$ cat src/rtl/spike_scheduler.sv
// spike_scheduler: two-queue priority event scheduler (external high-priority, internal low-priority) with FWFT head
module spike_scheduler #(
  parameter int N              = 256,
  parameter int M              = 8,
  parameter int EXT_DEPTH_LOG2 = 2,
  parameter int INT_DEPTH_LOG2 = 4
)(
  input  logic          CLK,
  input  logic          RST,
  input  logic          SPI_GATE_ACTIVITY_sync,
  input  logic          CTRL_SCHED_PUSH_EXT,
  input  logic [12:0]   CTRL_SCHED_EXT_DATA,
  input  logic          CTRL_SCHED_PUSH_INT,
  input  logic [M-1:0]  CTRL_SCHED_NEUR_ADDR,
  input  logic          CTRL_SCHED_POP_N,
  output logic [12:0]   SCHED_DATA_OUT,
  output logic          SCHED_SRC_EXT,
  output logic          SCHED_EMPTY,
  output logic          SCHED_FULL,
  output logic          SCHED_OVF
);
  localparam int ED = 1 << EXT_DEPTH_LOG2;
  localparam int ID = 1 << INT_DEPTH_LOG2;
  if (N > (1 << M)) begin : g_n_check
    $error("N does not fit in an M-bit neuron address");
  end
  logic                      rst_int;
  logic [12:0]               mem_ext [ED];
  logic [12:0]               mem_int [ID];
  logic [EXT_DEPTH_LOG2-1:0] rd_ext, wr_ext;
  logic [INT_DEPTH_LOG2-1:0] rd_int, wr_int;
  logic [EXT_DEPTH_LOG2:0]   cnt_ext;
  logic [INT_DEPTH_LOG2:0]   cnt_int;
  logic                      ext_empty, int_empty, ext_full, int_full;
  logic                      pop_ext, pop_int, push_ext, push_int;
  logic                      ovf;
  assign rst_int   = RST | SPI_GATE_ACTIVITY_sync;
  assign ext_empty = cnt_ext == '0;
  assign int_empty = cnt_int == '0;
  assign ext_full  = cnt_ext == (EXT_DEPTH_LOG2+1)'(ED);
  assign int_full  = cnt_int == (INT_DEPTH_LOG2+1)'(ID);
  // pop goes to whichever queue currently supplies the head; selection uses pre-edge counts
  assign pop_ext   = CTRL_SCHED_POP_N & ~ext_empty;
  assign pop_int   = CTRL_SCHED_POP_N & ext_empty & ~int_empty;
  // a full queue can still take a push when its head leaves on the same edge
  assign push_ext  = CTRL_SCHED_PUSH_EXT & (~ext_full | pop_ext);
  assign push_int  = CTRL_SCHED_PUSH_INT & (~int_full | pop_int);
  assign SCHED_DATA_OUT = !ext_empty ? mem_ext[rd_ext] : !int_empty ? mem_int[rd_int] : '0;
  assign SCHED_SRC_EXT  = ~ext_empty;
  assign SCHED_EMPTY    = ext_empty & int_empty;
  assign SCHED_FULL     = ext_full | int_full;
  assign SCHED_OVF      = ovf;
  // high-priority circular buffer holding external event words verbatim
  always_ff @(posedge CLK or posedge rst_int) begin
    if (rst_int) begin
      rd_ext  <= '0;
      wr_ext  <= '0;
      cnt_ext <= '0;
      for (int i = 0; i < ED; i++) mem_ext[i] <= '0;
    end else begin
      if (push_ext) begin
        mem_ext[wr_ext] <= CTRL_SCHED_EXT_DATA;
        wr_ext          <= wr_ext + EXT_DEPTH_LOG2'(1);
      end
      if (pop_ext) rd_ext <= rd_ext + EXT_DEPTH_LOG2'(1);
      cnt_ext <= cnt_ext + (EXT_DEPTH_LOG2+1)'(push_ext) - (EXT_DEPTH_LOG2+1)'(pop_ext);
    end
  end
  // low-priority circular buffer holding zero-extended neuron addresses
  always_ff @(posedge CLK or posedge rst_int) begin
    if (rst_int) begin
      rd_int  <= '0;
      wr_int  <= '0;
      cnt_int <= '0;
      for (int i = 0; i < ID; i++) mem_int[i] <= '0;
    end else begin
      if (push_int) begin
        mem_int[wr_int] <= {{(13-M){1'b0}}, CTRL_SCHED_NEUR_ADDR};
        wr_int          <= wr_int + INT_DEPTH_LOG2'(1);
      end
      if (pop_int) rd_int <= rd_int + INT_DEPTH_LOG2'(1);
      cnt_int <= cnt_int + (INT_DEPTH_LOG2+1)'(push_int) - (INT_DEPTH_LOG2+1)'(pop_int);
    end
  end
  // sticky overflow: any dropped push latches until reset
  always_ff @(posedge CLK or posedge rst_int) begin
    if (rst_int) ovf <= 1'b0;
    else if ((CTRL_SCHED_PUSH_EXT & ~push_ext) | (CTRL_SCHED_PUSH_INT & ~push_int)) ovf <= 1'b1;
  end
endmodule
$ cat config.mk
export PLATFORM = ihp-sg13g2
export DESIGN_NAME = spike_scheduler
export DESIGN_NICKNAME = d
export VERILOG_FILES = /design/src/rtl/spike_scheduler.sv
export SDC_FILE = /design/constraint.sdc
export NUM_CORES = 1
export LEC_CHECK = 0
export ABC_AREA = 1
export BUFFER_PORTS_ARGS = -buffer_cell sg13g2_buf_2
export CORE_ASPECT_RATIO = 1.25
export CORE_MARGIN = 24
export CORE_UTILIZATION = 40
export CTS_CLUSTER_DIAMETER = 30
export DETAILED_ROUTE_END_ITERATION = 10
export GPL_TIMING_DRIVEN = 0
export PLACE_DENSITY = 0.68
export SLEW_MARGIN = 0
export SYNTH_ARGS = -nofsm -noshare
export SYNTH_HDL_FRONTEND = slang
export SYNTH_SLANG_ARGS = --single-unit
export TNS_END_PERCENT = 5
$ cat constraint.sdc
create_clock -name CLK -period 6.9 [get_ports CLK]
set_input_delay 0.345 -clock CLK [delete_from_list [all_inputs] [get_ports CLK]]
set_output_delay 0.345 -clock CLK [all_outputs]
set_load 0.02 [all_outputs]
$ cat ihp-sg13g2_excerpts/config.mk
# Some lines of ihp-sg13g2/config.mk
# The design's config.mk overrides what is set with ?=.
export DONT_USE_CELLS += \
sg13g2_lgcp_1 \
sg13g2_sighold \
sg13g2_slgcp_1 \
sg13g2_dfrbp_2
export CORE_MARGIN ?= 17.5
export PLACE_DENSITY ?= 0.65
export MIN_ROUTING_LAYER    ?= Metal2
export MAX_ROUTING_LAYER    ?= Metal5
$ cat ihp-sg13g2_excerpts/tech.lef
# Some lines of ihp-sg13g2/lef/sg13g2_tech.lef
LAYER Metal1
  TYPE ROUTING ;
  DIRECTION HORIZONTAL ;
  PITCH 0.42 ;
  WIDTH 0.16 ;
END Metal1
LAYER Metal2
  TYPE ROUTING ;
  DIRECTION VERTICAL ;
  PITCH 0.48 ;
  WIDTH 0.20 ;
END Metal2
LAYER Metal3
  TYPE ROUTING ;
  DIRECTION HORIZONTAL ;
  PITCH 0.42 ;
  WIDTH 0.20 ;
END Metal3
LAYER Metal4
  TYPE ROUTING ;
  DIRECTION VERTICAL ;
  PITCH 0.48 ;
  WIDTH 0.20 ;
END Metal4
LAYER Metal5
  TYPE ROUTING ;
  DIRECTION HORIZONTAL ;
  PITCH 0.42 ;
  WIDTH 0.20 ;
END Metal5
# Some lines of ihp-sg13g2/lef/sg13g2_stdcell.lef
SITE CoreSite
  CLASS CORE ;
  SIZE 0.48 BY 3.78 ;
END CoreSite
$ cat ihp-sg13g2_excerpts/setRC.tcl
# Some lines of ihp-sg13g2/setRC.tcl
# Resistance in kohm and capacitance in pF, per um of wire. Final timing uses extracted values instead.
set_layer_rc -layer Metal2 -resistance 2.53519E-03 -capacitance 1.69121E-04
set_layer_rc -layer Metal3 -resistance 1.54329E-03 -capacitance 1.82832E-04
set_layer_rc -layer Metal4 -resistance 6.31424E-04 -capacitance 1.66454E-04
set_layer_rc -layer Metal5 -resistance 6.84051E-04 -capacitance 8.57431E-05
set_wire_rc -signal -resistance 2.07259E-03 -capacitance 1.73072E-04
set_wire_rc -clock -resistance 2.48603E-03 -capacitance 1.44812E-04
$ cat ihp-sg13g2_excerpts/cells.lib
/* Excerpt of the cell library that the flow read, with its values unchanged. It holds, for a
   selection of cell families, the type with the most instances after synthesis of run 1. Some cells
   of the worst setup path after layout of run 1 are included. Delay tables are given for some arcs
   of that path. Other cells, attributes and tables are omitted. */
/* ihp-sg13g2/lib/sg13g2_stdcell_typ_1p20V_25C.lib */
library (sg13g2_stdcell_typ_1p20V_25C) {
  delay_model : table_lookup;
  capacitive_load_unit (1,pf);
  leakage_power_unit : "1pW";
  time_unit : "1ns";
  voltage_unit : "1V";
  input_threshold_pct_fall : 50;
  input_threshold_pct_rise : 50;
  nom_temperature : 25;
  nom_voltage : 1.2;
  output_threshold_pct_fall : 50;
  output_threshold_pct_rise : 50;
  slew_lower_threshold_pct_fall : 20;
  slew_lower_threshold_pct_rise : 20;
  slew_upper_threshold_pct_fall : 80;
  slew_upper_threshold_pct_rise : 80;
  operating_conditions (sg13g2_stdcell_typ_1p20V_25C) {
    process : 1;
    temperature : 25;
    voltage : 1.2;
  }
  lu_table_template (TIMING_DELAY_7x7ds1) {
    variable_1 : input_net_transition;
    variable_2 : total_output_net_capacitance;
  }
  cell (sg13g2_a21oi_1) {
    area : 9.072;
    pin (Y) {
      direction : "output";
      function : "!((A1*A2)+B1)";
      max_capacitance : 0.3;
      timing () {
        related_pin : "A2";
        timing_sense : negative_unate;
        timing_type : combinational;
        cell_fall (TIMING_DELAY_7x7ds1) {
          index_1 ("0.0186, 0.0966, 0.174, 0.3294, 0.6408, 1.263, 2.5074");
          index_2 ("0.001, 0.0234, 0.039, 0.0648, 0.108, 0.18, 0.3");
          values ( \
            "0.0437264, 0.138243, 0.202253, 0.307777, 0.484323, 0.777835, 1.26719", \
            "0.0725252, 0.175583, 0.240124, 0.345771, 0.522307, 0.816419, 1.30523", \
            "0.0914559, 0.207923, 0.275062, 0.381905, 0.558629, 0.85247, 1.34211", \
            "0.117786, 0.261257, 0.336195, 0.449849, 0.629933, 0.924408, 1.41415", \
            "0.153592, 0.344823, 0.436272, 0.566693, 0.762833, 1.06775, 1.55973", \
            "0.200996, 0.46861, 0.587389, 0.752247, 0.983912, 1.32493, 1.84301", \
            "0.265774, 0.637842, 0.805929, 1.027, 1.32473, 1.73945, 2.33171" \
          );
        }
      }
    }
    pin (A1) {
      direction : "input";
      capacitance : 0.00301392;
    }
    pin (A2) {
      direction : "input";
      capacitance : 0.00304949;
    }
    pin (B1) {
      direction : "input";
      capacitance : 0.00287829;
    }
  }
  cell (sg13g2_buf_1) {
    area : 7.2576;
    pin (X) {
      direction : "output";
      function : "A";
      max_capacitance : 0.3;
      timing () {
        related_pin : "A";
        timing_sense : positive_unate;
        timing_type : combinational;
        cell_fall (TIMING_DELAY_7x7ds1) {
          index_1 ("0.0186, 0.0966, 0.174, 0.3294, 0.6408, 1.263, 2.5074");
          index_2 ("0.001, 0.0234, 0.039, 0.0648, 0.108, 0.18, 0.3");
          values ( \
            "0.0526983, 0.107891, 0.142774, 0.200168, 0.296146, 0.455843, 0.722237", \
            "0.0854813, 0.142136, 0.177085, 0.234525, 0.330515, 0.491617, 0.756459", \
            "0.105421, 0.163464, 0.198522, 0.256115, 0.352066, 0.511884, 0.778005", \
            "0.132725, 0.194589, 0.229552, 0.287209, 0.383192, 0.54323, 0.809102", \
            "0.16867, 0.237272, 0.27227, 0.32979, 0.425438, 0.585066, 0.851331", \
            "0.212305, 0.292907, 0.329177, 0.387075, 0.482603, 0.641712, 0.908017", \
            "0.262584, 0.362418, 0.402889, 0.463657, 0.559591, 0.719389, 0.985341" \
          );
        }
      }
    }
    pin (A) {
      direction : "input";
      capacitance : 0.00226339;
    }
  }
  cell (sg13g2_dfrbpq_1) {
    area : 48.9888;
    cell_leakage_power : 510.516;
    pin (Q) {
      direction : "output";
      function : "IQ";
      max_capacitance : 0.3;
    }
    pin (CLK) {
      direction : "input";
      capacitance : 0.00276968;
    }
    pin (D) {
      direction : "input";
      capacitance : 0.00141962;
    }
    pin (RESET_B) {
      direction : "input";
      capacitance : 0.00508666;
    }
    ff (IQ,IQN) {
      clear : "RESET_B'";
      clocked_on : "CLK";
      next_state : "D";
    }
  }
  cell (sg13g2_nand2_1) {
    area : 7.2576;
    cell_leakage_power : 81.2456;
    pin (Y) {
      direction : "output";
      function : "!(A*B)";
      max_capacitance : 0.3;
    }
    pin (A) {
      direction : "input";
      capacitance : 0.00288593;
    }
    pin (B) {
      direction : "input";
      capacitance : 0.00297812;
    }
  }
  cell (sg13g2_nand3_1) {
    area : 9.072;
    pin (Y) {
      direction : "output";
      function : "!(A*B*C)";
      max_capacitance : 0.3;
      timing () {
        related_pin : "C";
        timing_sense : negative_unate;
        timing_type : combinational;
        cell_fall (TIMING_DELAY_7x7ds1) {
          index_1 ("0.0186, 0.0966, 0.174, 0.3294, 0.6408, 1.263, 2.5074");
          index_2 ("0.001, 0.0234, 0.039, 0.0648, 0.108, 0.18, 0.3");
          values ( \
            "0.0571511, 0.192513, 0.285443, 0.439264, 0.696317, 1.12471, 1.839", \
            "0.0828929, 0.223763, 0.317191, 0.471129, 0.728545, 1.15743, 1.87152", \
            "0.099889, 0.250183, 0.344842, 0.499122, 0.756678, 1.18554, 1.8998", \
            "0.123249, 0.295429, 0.395541, 0.55316, 0.811579, 1.24064, 1.95658", \
            "0.153729, 0.37037, 0.482429, 0.65214, 0.919915, 1.35218, 2.06685", \
            "0.191117, 0.4857, 0.621321, 0.817591, 1.11162, 1.56554, 2.29138", \
            "0.248953, 0.650458, 0.832689, 1.07665, 1.42319, 1.93123, 2.70611" \
          );
        }
      }
    }
    pin (A) {
      direction : "input";
      capacitance : 0.00287977;
    }
    pin (B) {
      direction : "input";
      capacitance : 0.00300949;
    }
    pin (C) {
      direction : "input";
      capacitance : 0.00297917;
    }
  }
  cell (sg13g2_o21ai_1) {
    area : 9.072;
    cell_leakage_power : 126.64;
    pin (Y) {
      direction : "output";
      function : "!((A1+A2)*B1)";
      max_capacitance : 0.3;
    }
    pin (A1) {
      direction : "input";
      capacitance : 0.00337155;
    }
    pin (A2) {
      direction : "input";
      capacitance : 0.0033406;
    }
    pin (B1) {
      direction : "input";
      capacitance : 0.00320963;
    }
  }
}
---- Use of the excerpt's cells after synthesis of run 1 ----
instances and area
  cell                           number  area (um^2)
  o21ai_1                        209     1896.0
  nand2_1                        204     1480.6
  dfrbpq_1                       201     9846.7
  a21oi_1                        89      807.4
  nand3_1                        61      553.4
  buf_1                          54      391.9
  types not in the excerpt (21)  270     2390.9
  all cells                      1088    17367.0

---- Worst setup path after layout of run 1, arc by arc ----
Loads are pin plus wire capacitance. Wire resistance can move a delay away from a plain table lookup.
launch
  path kind ............................... reg-to-output
  launch clock arrival .................... 0.3109 ns
arcs
  cell      pins      edges         wire delay to the input (ns)  slew at the input (ns)  fanout  output load (pF)  arc delay (ns)  arrival at the output (ns)
  dfrbpq_1  CLK -> Q  rise -> fall  0.0000                        0.0240                  1       0.0024            0.1603          0.4712
  buf_1     A -> X    fall -> fall  0.0000                        0.0182                  7       0.0548            0.1763          0.6475
  inv_1     A -> Y    fall -> rise  0.0024                        0.1738                  3       0.0129            0.1088          0.7588
  buf_1     A -> X    rise -> rise  0.0001                        0.0883                  3       0.0234            0.1454          0.9043
  buf_1     A -> X    rise -> rise  0.0002                        0.1018                  8       0.0558            0.2407          1.1452
  buf_1     A -> X    rise -> rise  0.0009                        0.2317                  3       0.0183            0.1670          1.3131
  buf_1     A -> X    rise -> rise  0.0001                        0.0850                  8       0.0655            0.2595          1.5727
  nand3_1   C -> Y    rise -> fall  0.0039                        0.2709                  1       0.0240            0.2816          1.8583
  nand3_1   A -> Y    fall -> rise  0.0009                        0.2290                  1       0.0045            0.0849          1.9441
  a21oi_1   A2 -> Y   rise -> fall  0.0000                        0.0693                  1       0.0038            0.0747          2.0189
  nor3_1    C -> Y    fall -> rise  0.0000                        0.0596                  1       0.0107            0.1564          2.1753
  nand2b_1  A_N -> Y  rise -> rise  0.0002                        0.1851                  1       0.0089            0.1320          2.3075
  buf_2     A -> X    rise -> rise  0.0002                        0.0627                  1       0.0238            0.1122          2.4198
end of the path
  arrival time ............................ 2.4203 ns
  required time ........................... 6.5550 ns
  path slack .............................. 4.1347 ns

==> impl_metrics.py, run 1 <==
metrics = {
    "global_route": {
        "grt_pass1_vias": 8634,
        "antenna_found_initial": 0,
        "grt_pass1_wl_mm": 62.52,
        "grt_max_degree": 9,
        "track_usage_pct": 8.303,
        "grt-ovfl-total": 0,
    },
    "yosys": {
        "synth_cell_types": 27,
        "yosys_warnings": 1,
        "syn_nets": 1115,
        "syn_area_per_cell_um2": 15.96,
        "synthCells": 1088,
        "ys_seq_area_share_pct": 56.70,
        "netlist_area_um2": 17370,
        "synth_seq_cells": 201,
    },
    "pwr": {
        "switching_share_pct": 28.56,
        "p_seq_share_pct": 42.9,
        "p_per_area_nw_per_um2": 257.8,
        "pwr-share-comb_pct": 25.5,
        "vdd_ir_drop_max_mv": 3.385,
        "p_leak_nw": 1458,
        "clockPowerShare_pct": 31.6,
        "total_power_mw": 5.497,
        "intPower_mw": 3.926,
        "switchingPower_mw": 1.570,
    },
    "detailed_routing": {
        "avgViaCountPerCell": 6.622,
        "drc": 0,
        "wl_per_cell_um": 31.66,
        "drtIter0Drc": 534,
        "ant_nets": 0,
        "drt-total-wl_mm": 41.86,
        "via_count": 8754,
        "dr.pass1.iters": 4,
    },
    "status": {
        "status": "completed",
    },
    "cts": {
        "clkLatencyLatePin_ns": 0.32,
        "clkTransAtPathRegs_ns": 0.02,
        "cts_tree": "done",
        "cts_setup_buffers": 0,
        "h-tree-depth": 3,
        "cts_resized": 0,
        "numClockSinks": 201,
        "cts_inserted_buffers": 57,
        "cts_root_buffer": "buf_8",
        "ctsHoldBuffers": 0,
        "cts_max_path_buffers": 3,
    },
    "placed_design": {
        "pre_cts_ws_ns": 4.557,
        "port_buffers": 42,
        "post-place-cells": 1226,
        "placed_area_um2": 18450,
        "dpl.hpwl_mm": 31.49,
        "routabilityCongestion": 0.5135,
    },
    "timing": {
        "timing.final.ws_setup_ns": 4.135,
        "drv_fanout": 0,
        "skew_ns": 0.01521,
        "rsz0062_at_grt": "no",
        "setup-tns-final_ns": 0,
        "worstMarginPinSlew_ns": 0.3485,
        "fin_crit_sh_pct": 40.08,
        "clock.fmax_mhz": 361.6,
        "maxSlewHeadroom_pct": 86.10,
        "hold_violations": 0,
        "period_needed_ns": 2.765,
        "finalSetupViolations": 0,
        "holdWs_ns": 0.2080,
        "drv_slew": 0,
    },
    "critical_path": {
        "crit_required_ns": 6.55,
        "cp-end-kind": "output pin",
        "crit_type": "reg2out",
        "cp_max_fo": 8,
        "reg2reg_depth": 11,
        "arrival_ns": 2.42,
        "critPathLaunchType": "flip-flop",
    },
    "die": {
        "die_width_um": 234.4,
        "die_h_um": 281.0,
        "tap_cells": 0,
        "initial_utilization_pct": 41.12,
        "rows": 60,
        "dieArea_um2": 65850,
        "num_io_pins": 44,
        "core-area_um2": 42240,
    },
    "cells_and_area": {
        "seq_area_um2": 9847,
        "multi_input_area_um2": 6505,
        "final_cells": 1322,
        "finalNetCount": 1312,
        "final_util_pct": 50.48,
        "final_cell_area_um2": 21320,
        "area_delta_synth_final_pct": 22.77,
        "nFillCells": 2372,
        "drive_above_1_share_pct": 13.24,
        "antenna_cells": 0,
    },
    "hold_path": {
        "hold_depth": 3,
        "hold_class": "in2reg",
    },
    "flow_run": {
        "max-cap-violations": 0,
    },
}
[power groups by stage]
| stage | Clock (mW) | Sequential, mW | Combinational (mW) |
|---|---|---|---|
| 3_5_place_dp | 0 | 2.36 | 1.38 |
| 5_1_grt | 1.79 | 2.39 | 1.55 |
| 2_1_floorplan | 0 | 2.33 | 0.896 |
| 4_1_cts | 1.73 | 2.36 | 1.39 |
| 6_report | 1.73 | 2.36 | 1.40 |
| 3_3_place_gp | 0 | 2.38 | 1.28 |
[cell usage after synthesis]
library cell | count | area, µm²
a21o_1 | 1 | 12.70
a21oi_1 | 89 | 807.4
a221oi_1 | 1 | 14.52
a22oi_1 | 12 | 130.2
and2_1 | 1 | 9.072
buf_1 | 54 | 391.9
buf_2 | 14 | 127.0
buf_4 | 5 | 72.58
dfrbpq_1 | 201 | 9847
inv_1 | 74 | 402.8
inv_2 | 2 | 14.52
inv_4 | 1 | 10.89
nand2_1 | 204 | 1481
nand2_2 | 18 | 196.0
nand2b_1 | 63 | 571.5
nand3_1 | 61 | 553.4
nand4_1 | 4 | 43.55
nor2_1 | 28 | 203.2
nor2_2 | 3 | 32.66
nor2b_1 | 1 | 9.072
nor2b_2 | 1 | 12.70
nor3_1 | 12 | 108.9
nor3_2 | 5 | 81.65
o21ai_1 | 209 | 1896
or2_1 | 2 | 18.14
xnor2_1 | 19 | 275.8
xor2_1 | 3 | 43.55
[final cells by class]
| cell class | instances | area share, % |
|---|---|---|
| clock buffer | 67 | 12.41 |
| buffer | 73 | 2.774 |
| clock inverter | 29 | 1.064 |
| inverter | 77 | 2.008 |
| multi-input combinational | 737 | 30.51 |
| sequential | 201 | 46.18 |
| timing repair buffer | 138 | 5.054 |
[worst max-delay path, stage by stage (launching register included)]
cell,delay [ns]
dfrbpq_1,0.16
buf_1,0.18
inv_1,0.11
buf_1,0.15
buf_1,0.24
buf_1,0.17
buf_1,0.26
nand3_1,0.28
nand3_1,0.08
a21oi_1,0.07
nor3_1,0.16
nand2b_1,0.13
buf_2,0.11
[cell families (layout without fill, tap and decap cells)]
logic type	after synthesis	in the layout	share of synthesized area, %
buffers and inverters	150	384	5.871
AO/OA/AOI/OAI	312	312	16.47
flip-flops	201	201	56.70
XOR/XNOR	22	22	1.839
AND/OR/NAND/NOR	403	403	19.12
[state kept, by name (all words and copies together), names as in the netlist]
register and count:
rd_ext 2, mem_ext 52, SCHED_OVF 1, mem_int 128
rd_int 4, cnt_ext 3, wr_int 4, wr_ext 2
cnt_int 5
[path summary, 6_finish.rpt]
| kind | slack [ns] | from | endpoint |
|---|---|---|---|
| setup / recovery | 4.13 | rd_int[1] | SCHED_DATA_OUT[3] |
| setup reg to reg | 5.11 | cnt_int[2] | mem_int[1] |
| hold / removal | 0.21 | CTRL_SCHED_EXT_DATA[11] | mem_ext[37] |
| max in group asynchronous | 5.63 | RST | mem_int[134] |
| min in group asynchronous | 0.66 | SPI_GATE_ACTIVITY_sync | mem_int[149] |
| hold reg to reg | 0.29 | mem_int[136] | mem_int[136] |
[per-layer routing]
layer	up-vias	GRT usage, %	routed length, µm
Metal1	4216	-	-
Metal2	4144	21.06	21390
Metal3	386	12.26	16950
Metal4	8	0.8118	3436
Metal5	-	0	85
[cells in the final DEF (no fill, tap or decap), types with 12 or more instances in the layout]
master,count
nor2_1,27
nand2_2,18
buf_16,49
nand2_1,204
buf_1,150
nor3_1,12
a22oi_1,12
buf_2,56
xnor2_1,19
nand3_1,61
inv_1,87
inv_4,12
buf_8,18
o21ai_1,209
nand2b_1,63
a21oi_1,89
dfrbpq_1,201
Note: power is estimated with default switching activity, not from simulation.
==> run 2, diff against run 1 <==
--- a/config.mk
+++ b/config.mk
@@ -13,7 +13,7 @@
 export CTS_CLUSTER_DIAMETER = 30
 export DETAILED_ROUTE_END_ITERATION = 10
 export GPL_TIMING_DRIVEN = 0
-export PLACE_DENSITY = 0.68
+export PLACE_DENSITY = 0.66
 export SLEW_MARGIN = 0
 export SYNTH_ARGS = -nofsm -noshare
 export SYNTH_HDL_FRONTEND = slang
==> constraint.sdc (replaced) <==
create_clock -name CLK -period 2.7 [get_ports CLK]
set_input_delay 0.135 -clock CLK [delete_from_list [all_inputs] [get_ports CLK]]
set_output_delay 0.135 -clock CLK [all_outputs]
set_load 0.02 [all_outputs]
==> impl_metrics.py, run 2 (synthesis results as in run 1) <==
metrics = {
    "status": {
        "status": "completed",
    },
    "timing": {
        "clock.fmax_mhz": 405.6,
        "hold_violations": 0,
        "maxSlewHeadroom_pct": 85.09,
        "drv_fanout": 0,
        "holdWs_ns": 0.03127,
        "worstMarginPinSlew_ns": 0.3738,
        "finalSetupViolations": 0,
        "skew_ns": 0.01334,
        "period_needed_ns": 2.465,
        "fin_crit_sh_pct": 91.31,
        "drv_slew": 0,
        "rsz0062_at_grt": "no",
    },
    "critical_path": {
        "cp-end-kind": "output pin",
        "arrival_ns": 2.33,
        "crit_type": "reg2out",
        "critPathLaunchType": "flip-flop",
        "cp_max_fo": 8,
        "crit_required_ns": 2.57,
    },
    "global_route": {
        "grtUsagemetal4_pct": 0.1429,
        "grt_pass1_vias": 8649,
        "track_usage_pct": 8.490,
        "grt_max_degree": 9,
        "busiest_layer": "Metal2",
        "grtUsagemetal3_pct": 12.42,
        "grt_pass1_wl_mm": 64.07,
        "gr-usage-metal2_pct": 22.37,
        "antenna_found_initial": 0,
        "grt-ovfl-total": 0,
    },
    "hold_path": {
        "hold_class": "in2reg",
    },
    "pwr": {
        "total_power_mw": 14.74,
        "p_per_area_nw_per_um2": 669.1,
        "p_leak_nw": 1434,
        "vdd_ir_drop_max_mv": 10.19,
    },
    "detailed_routing": {
        "drc": 0,
        "via_count": 8830,
        "avgViaCountPerCell": 6.550,
        "wl_per_cell_um": 31.62,
        "drtIter0Drc": 662,
        "dr.pass1.iters": 5,
        "drt-total-wl_mm": 42.63,
        "ant_nets": 0,
    },
    "cts": {
        "cts_inserted_buffers": 62,
        "clkTransAtPathRegs_ns": 0.02,
        "cts_root_buffer": "buf_8",
        "cts_tree": "done",
        "numClockSinks": 201,
        "h-tree-depth": 3,
        "clkLatencyLatePin_ns": 0.33,
        "cts_setup_buffers": 0,
        "cts_max_path_buffers": 3,
    },
    "cells_and_area": {
        "area_delta_synth_final_pct": 26.87,
        "final_common_cell": "o21ai_1",
        "layout_common_cells": "209 x o21ai_1, 204 x nand2_1, 201 x dfrbpq_1, 152 x buf_1",
        "final_cell_area_um2": 22030,
        "top_register": "mem_int",
        "largest_register_ffs": 128,
        "largestRegisters": "mem_int (128), mem_ext (52), cnt_int (5)",
        "antenna_cells": 0,
        "drive_above_1_share_pct": 13.65,
        "finalNetCount": 1333,
    },
    "placed_design": {
        "dpl.hpwl_mm": 31.76,
        "placed_area_um2": 18470,
        "routabilityCongestion": 0.5067,
        "port_buffers": 42,
    },
    "die": {
        "tap_cells": 0,
        "die_width_um": 234.4,
        "rows": 60,
        "num_io_pins": 44,
        "initial_utilization_pct": 41.12,
        "core-area_um2": 42240,
        "dieArea_um2": 65850,
        "die_h_um": 281.0,
    },
    "flow_run": {
        "max-cap-violations": 0,
    },
}
==> run 2: cell count changes in the layout (fill, tap and decap cells not counted), sizes merged <==
cell / delta
buf: +15
dlygate4sd3: +13
inv: -2
==> run 2: area by class of cell <==
cell class	count	area, µm²
Clock buffer	79	3170
Fill cell	2306	20210
Inverter	77	428.2
Clock inverter	27	179.6
Buffer	73	591.5
Timing Repair Buffer	154	1314
Sequential cell	201	9847
Multi-Input combinational cell	737	6505
==> run 2: where the power goes <==
part / internal [mW] / switching (mW) / total (mW)
combinational: 1.28 / 2.34 / 3.63
sequential: 5.60 / 0.438 / 6.03
clock: 3.75 / 1.33 / 5.08
==> run 2: stage by stage <==
step	utilization, %	worst slack [ns]	instances	TNS [ns]
after floorplan	-	-1.201	1088	-241.50
after global placement	42.03	-2.727	1130	-530.37
after detailed placement	43.73	0.4795	1229	0
after CTS	52.16	0.1073	1348	0
after global routing	52.16	0.005026	1348	0
final	52.16	0.2346	1348	0
==> run 2: timing repair <==
item / in CTS / in global routing
setup endpoints to repair: 0 / 4
hold endpoints to repair: 13 / 0
resized for setup: 0 / 1
hold buffers: 13 / 0
==> run 2: final timing paths <==
kind / end / slack, ns / cells past startpoint / startpoint
worst max-delay path: SCHED_DATA_OUT[6] / 0.23 / 12 / rd_int[0]
worst min-delay path: SCHED_OVF / 0.03 / 3 / CTRL_SCHED_PUSH_EXT
worst max register to register: mem_int[16] / 0.88 / 11 / cnt_int[2]
worst min register to register: mem_int[98] / 0.28 / 2 / mem_int[98]
max in group asynchronous: cnt_int[0] / 1.69 / 6 / RST
min in group asynchronous: mem_int[162] / 0.35 / 4 / SPI_GATE_ACTIVITY_sync
==> run 2: critical path, cell delays in order (launching register included) <==
cell and delay, ns:
dfrbpq_1 0.17, buf_1 0.17, buf_1 0.16, buf_1 0.23
buf_1 0.20, buf_1 0.26, nand2b_1 0.11, nand3_1 0.08
nand3_1 0.14, a21oi_1 0.12, nor3_1 0.08, nand2b_1 0.14
buf_2 0.13
==> run 2: per-layer routing <==
layer	wire (µm)	part of all wire, %
Metal2	22130	52
Metal3	17640	41
Metal4	2804	6.6
Metal5	47	0.11
==> run 3, diff against run 2 <==
--- a/config.mk
+++ b/config.mk
@@ -7,13 +7,15 @@
 export LEC_CHECK = 0
 export ABC_AREA = 1
 export BUFFER_PORTS_ARGS = -buffer_cell sg13g2_buf_2
+export CELL_PAD_IN_SITES_DETAIL_PLACEMENT = 1
+export CELL_PAD_IN_SITES_GLOBAL_PLACEMENT = 1
 export CORE_ASPECT_RATIO = 1.25
 export CORE_MARGIN = 24
 export CORE_UTILIZATION = 40
 export CTS_CLUSTER_DIAMETER = 30
 export DETAILED_ROUTE_END_ITERATION = 10
 export GPL_TIMING_DRIVEN = 0
-export PLACE_DENSITY = 0.66
+export PLACE_DENSITY = 0.77
 export SLEW_MARGIN = 0
 export SYNTH_ARGS = -nofsm -noshare
 export SYNTH_HDL_FRONTEND = slang
==> impl_metrics.py, run 3 (synthesis results as in run 1) <==
metrics = {
    "status": {
        "status": "completed",
    },
    "hold_path": {
        "hold_class": "in2reg",
    },
    "die": {
        "core-area_um2": 42240,
        "num_io_pins": 44,
        "tap_cells": 0,
        "initial_utilization_pct": 41.12,
        "dieArea_um2": 65850,
        "die_h_um": 281.0,
        "die_width_um": 234.4,
        "rows": 60,
    },
    "detailed_routing": {
        "ant_nets": 0,
        "drc": 0,
        "avgViaCountPerCell": 6.638,
        "via_count": 8928,
        "wl_per_cell_um": 35.19,
        "drt-total-wl_mm": 47.33,
        "drtIter0Drc": 538,
        "dr.pass1.iters": 5,
    },
    "critical_path": {
        "cp-end-kind": "output pin",
        "crit_required_ns": 2.57,
        "cp_max_fo": 8,
        "arrival_ns": 2.33,
        "crit_type": "reg2out",
        "critPathLaunchType": "flip-flop",
    },
    "timing": {
        "timing.final.ws_setup_ns": 0.2395,
        "worstMarginPinSlew_ns": 0.3644,
        "rsz0062_at_grt": "no",
        "drv_fanout": 0,
        "setup-tns-final_ns": 0,
        "period_needed_ns": 2.461,
        "skew_ns": 0.01016,
        "holdWs_ns": 0.01260,
        "drv_slew": 0,
        "hold_violations": 0,
        "fin_crit_sh_pct": 91.13,
        "clock.fmax_mhz": 406.4,
        "maxSlewHeadroom_pct": 85.47,
        "finalSetupViolations": 0,
    },
    "cells_and_area": {
        "area_delta_synth_final_pct": 26.04,
        "final_cells": 1345,
        "final_common_cell": "o21ai_1",
        "layout_common_cells": "209 x o21ai_1, 204 x nand2_1, 201 x dfrbpq_1, 147 x buf_1, 92 x inv_1",
        "finalNetCount": 1330,
        "largest_register_ffs": 128,
        "top_register": "mem_int",
        "largestRegisters": "mem_int (128), mem_ext (52), cnt_int (5)",
        "antenna_cells": 0,
        "drive_above_1_share_pct": 13.68,
    },
    "global_route": {
        "antenna_found_initial": 0,
        "grt_pass1_wl_mm": 70.17,
        "grt_pass1_vias": 9097,
        "busiest_layer": "Metal2",
        "gr-usage-metal2_pct": 24.79,
        "grtUsagemetal3_pct": 13.27,
        "grt-ovfl-total": 0,
        "track_usage_pct": 9.396,
        "grt_max_degree": 9,
        "grtUsagemetal4_pct": 0.7274,
    },
    "placed_design": {
        "dpl.hpwl_mm": 34.61,
        "pre_cts_ws_ns": 0.5072,
        "post-place-cells": 1225,
        "routabilityCongestion": 0.5012,
        "port_buffers": 42,
    },
    "pwr": {
        "pwr-share-comb_pct": 25.3,
        "switchingPower_mw": 4.248,
        "p_seq_share_pct": 41.1,
        "switching_share_pct": 28.84,
        "p_per_area_nw_per_um2": 672.9,
        "clockPowerShare_pct": 33.6,
        "total_power_mw": 14.73,
        "vdd_ir_drop_max_mv": 8.910,
        "p_leak_nw": 1308,
        "intPower_mw": 10.48,
    },
    "cts": {
        "h-tree-depth": 3,
        "numClockSinks": 201,
        "cts_root_buffer": "buf_8",
        "clkLatencyLatePin_ns": 0.33,
        "cts_max_path_buffers": 3,
        "cts_tree": "done",
        "clkTransAtPathRegs_ns": 0.02,
        "cts_inserted_buffers": 64,
        "cts_setup_buffers": 0,
    },
    "flow_run": {
        "max-cap-violations": 0,
    },
}
## run 3: stage by stage
stage | area (µm²) | utilization [%]
after floorplan | 17370 | -
after global placement | 17750 | 42.03
after detailed placement | 18440 | 43.66
after CTS | 21870 | 51.78
after global routing | 21890 | 51.83
final | 21890 | 51.83
## run 3: layer usage
| layer | routed length, µm | share of wire [%] |
|---|---|---|
| Metal2 | 25730 | 54 |
| Metal3 | 18710 | 40 |
| Metal4 | 2841 | 6.0 |
| Metal5 | 44 | 0.093 |
## run 3: timing repair
item,4_1_cts,5_1_grt
gates resized for setup,0,2
endpoints found under the hold margin,11,1
endpoints found under the setup margin,0,3
hold buffers,11,1
## run 3: final timing paths
kind                                        start           endpoint  slack, ns  depth (start not counted)
min                        CTRL_SCHED_EXT_DATA[4]        mem_ext[30]       0.01                          3
max                                     rd_int[1]  SCHED_DATA_OUT[6]       0.24                         11
min in group asynchronous  SPI_GATE_ACTIVITY_sync       mem_int[183]       0.46                          4
max reg2reg                            cnt_int[2]        mem_int[45]       0.82                         11
max in group asynchronous                     RST       mem_int[136]       1.61                          6
min reg2reg                          mem_int[200]       mem_int[200]       0.29                          2
## run 3: final cells by class
type | count | area (µm²)
clock inverters | 33 | 217.7
flip-flops and latches | 201 | 9847
multi-input cells | 737 | 6505
inverters | 77 | 428.2
repair buffers | 149 | 1270
clock buffers | 75 | 3032
fillers | 2771 | 20350
plain buffers | 73 | 591.5
## run 3: power by group through the flow
stage	registers, mW	logic, mW	clock network (mW)
floorplan	5.95	2.29	0
global placement	6.07	3.33	0
detailed placement	6.06	3.62	0
CTS	6.05	3.70	4.95
global route	6.14	4.11	5.09
finish	6.05	3.73	4.95
## run 3: worst max-delay path, stage by stage (launching register included)
cell and delay, ns:
dfrbpq_1 0.17, buf_1 0.20, inv_1 0.13, nor2_1 0.18, buf_1 0.16, buf_1 0.25, a22oi_1 0.27, a21oi_1 0.12
nor3_1 0.06, nor3_1 0.19, nand2b_1 0.15, buf_2 0.12
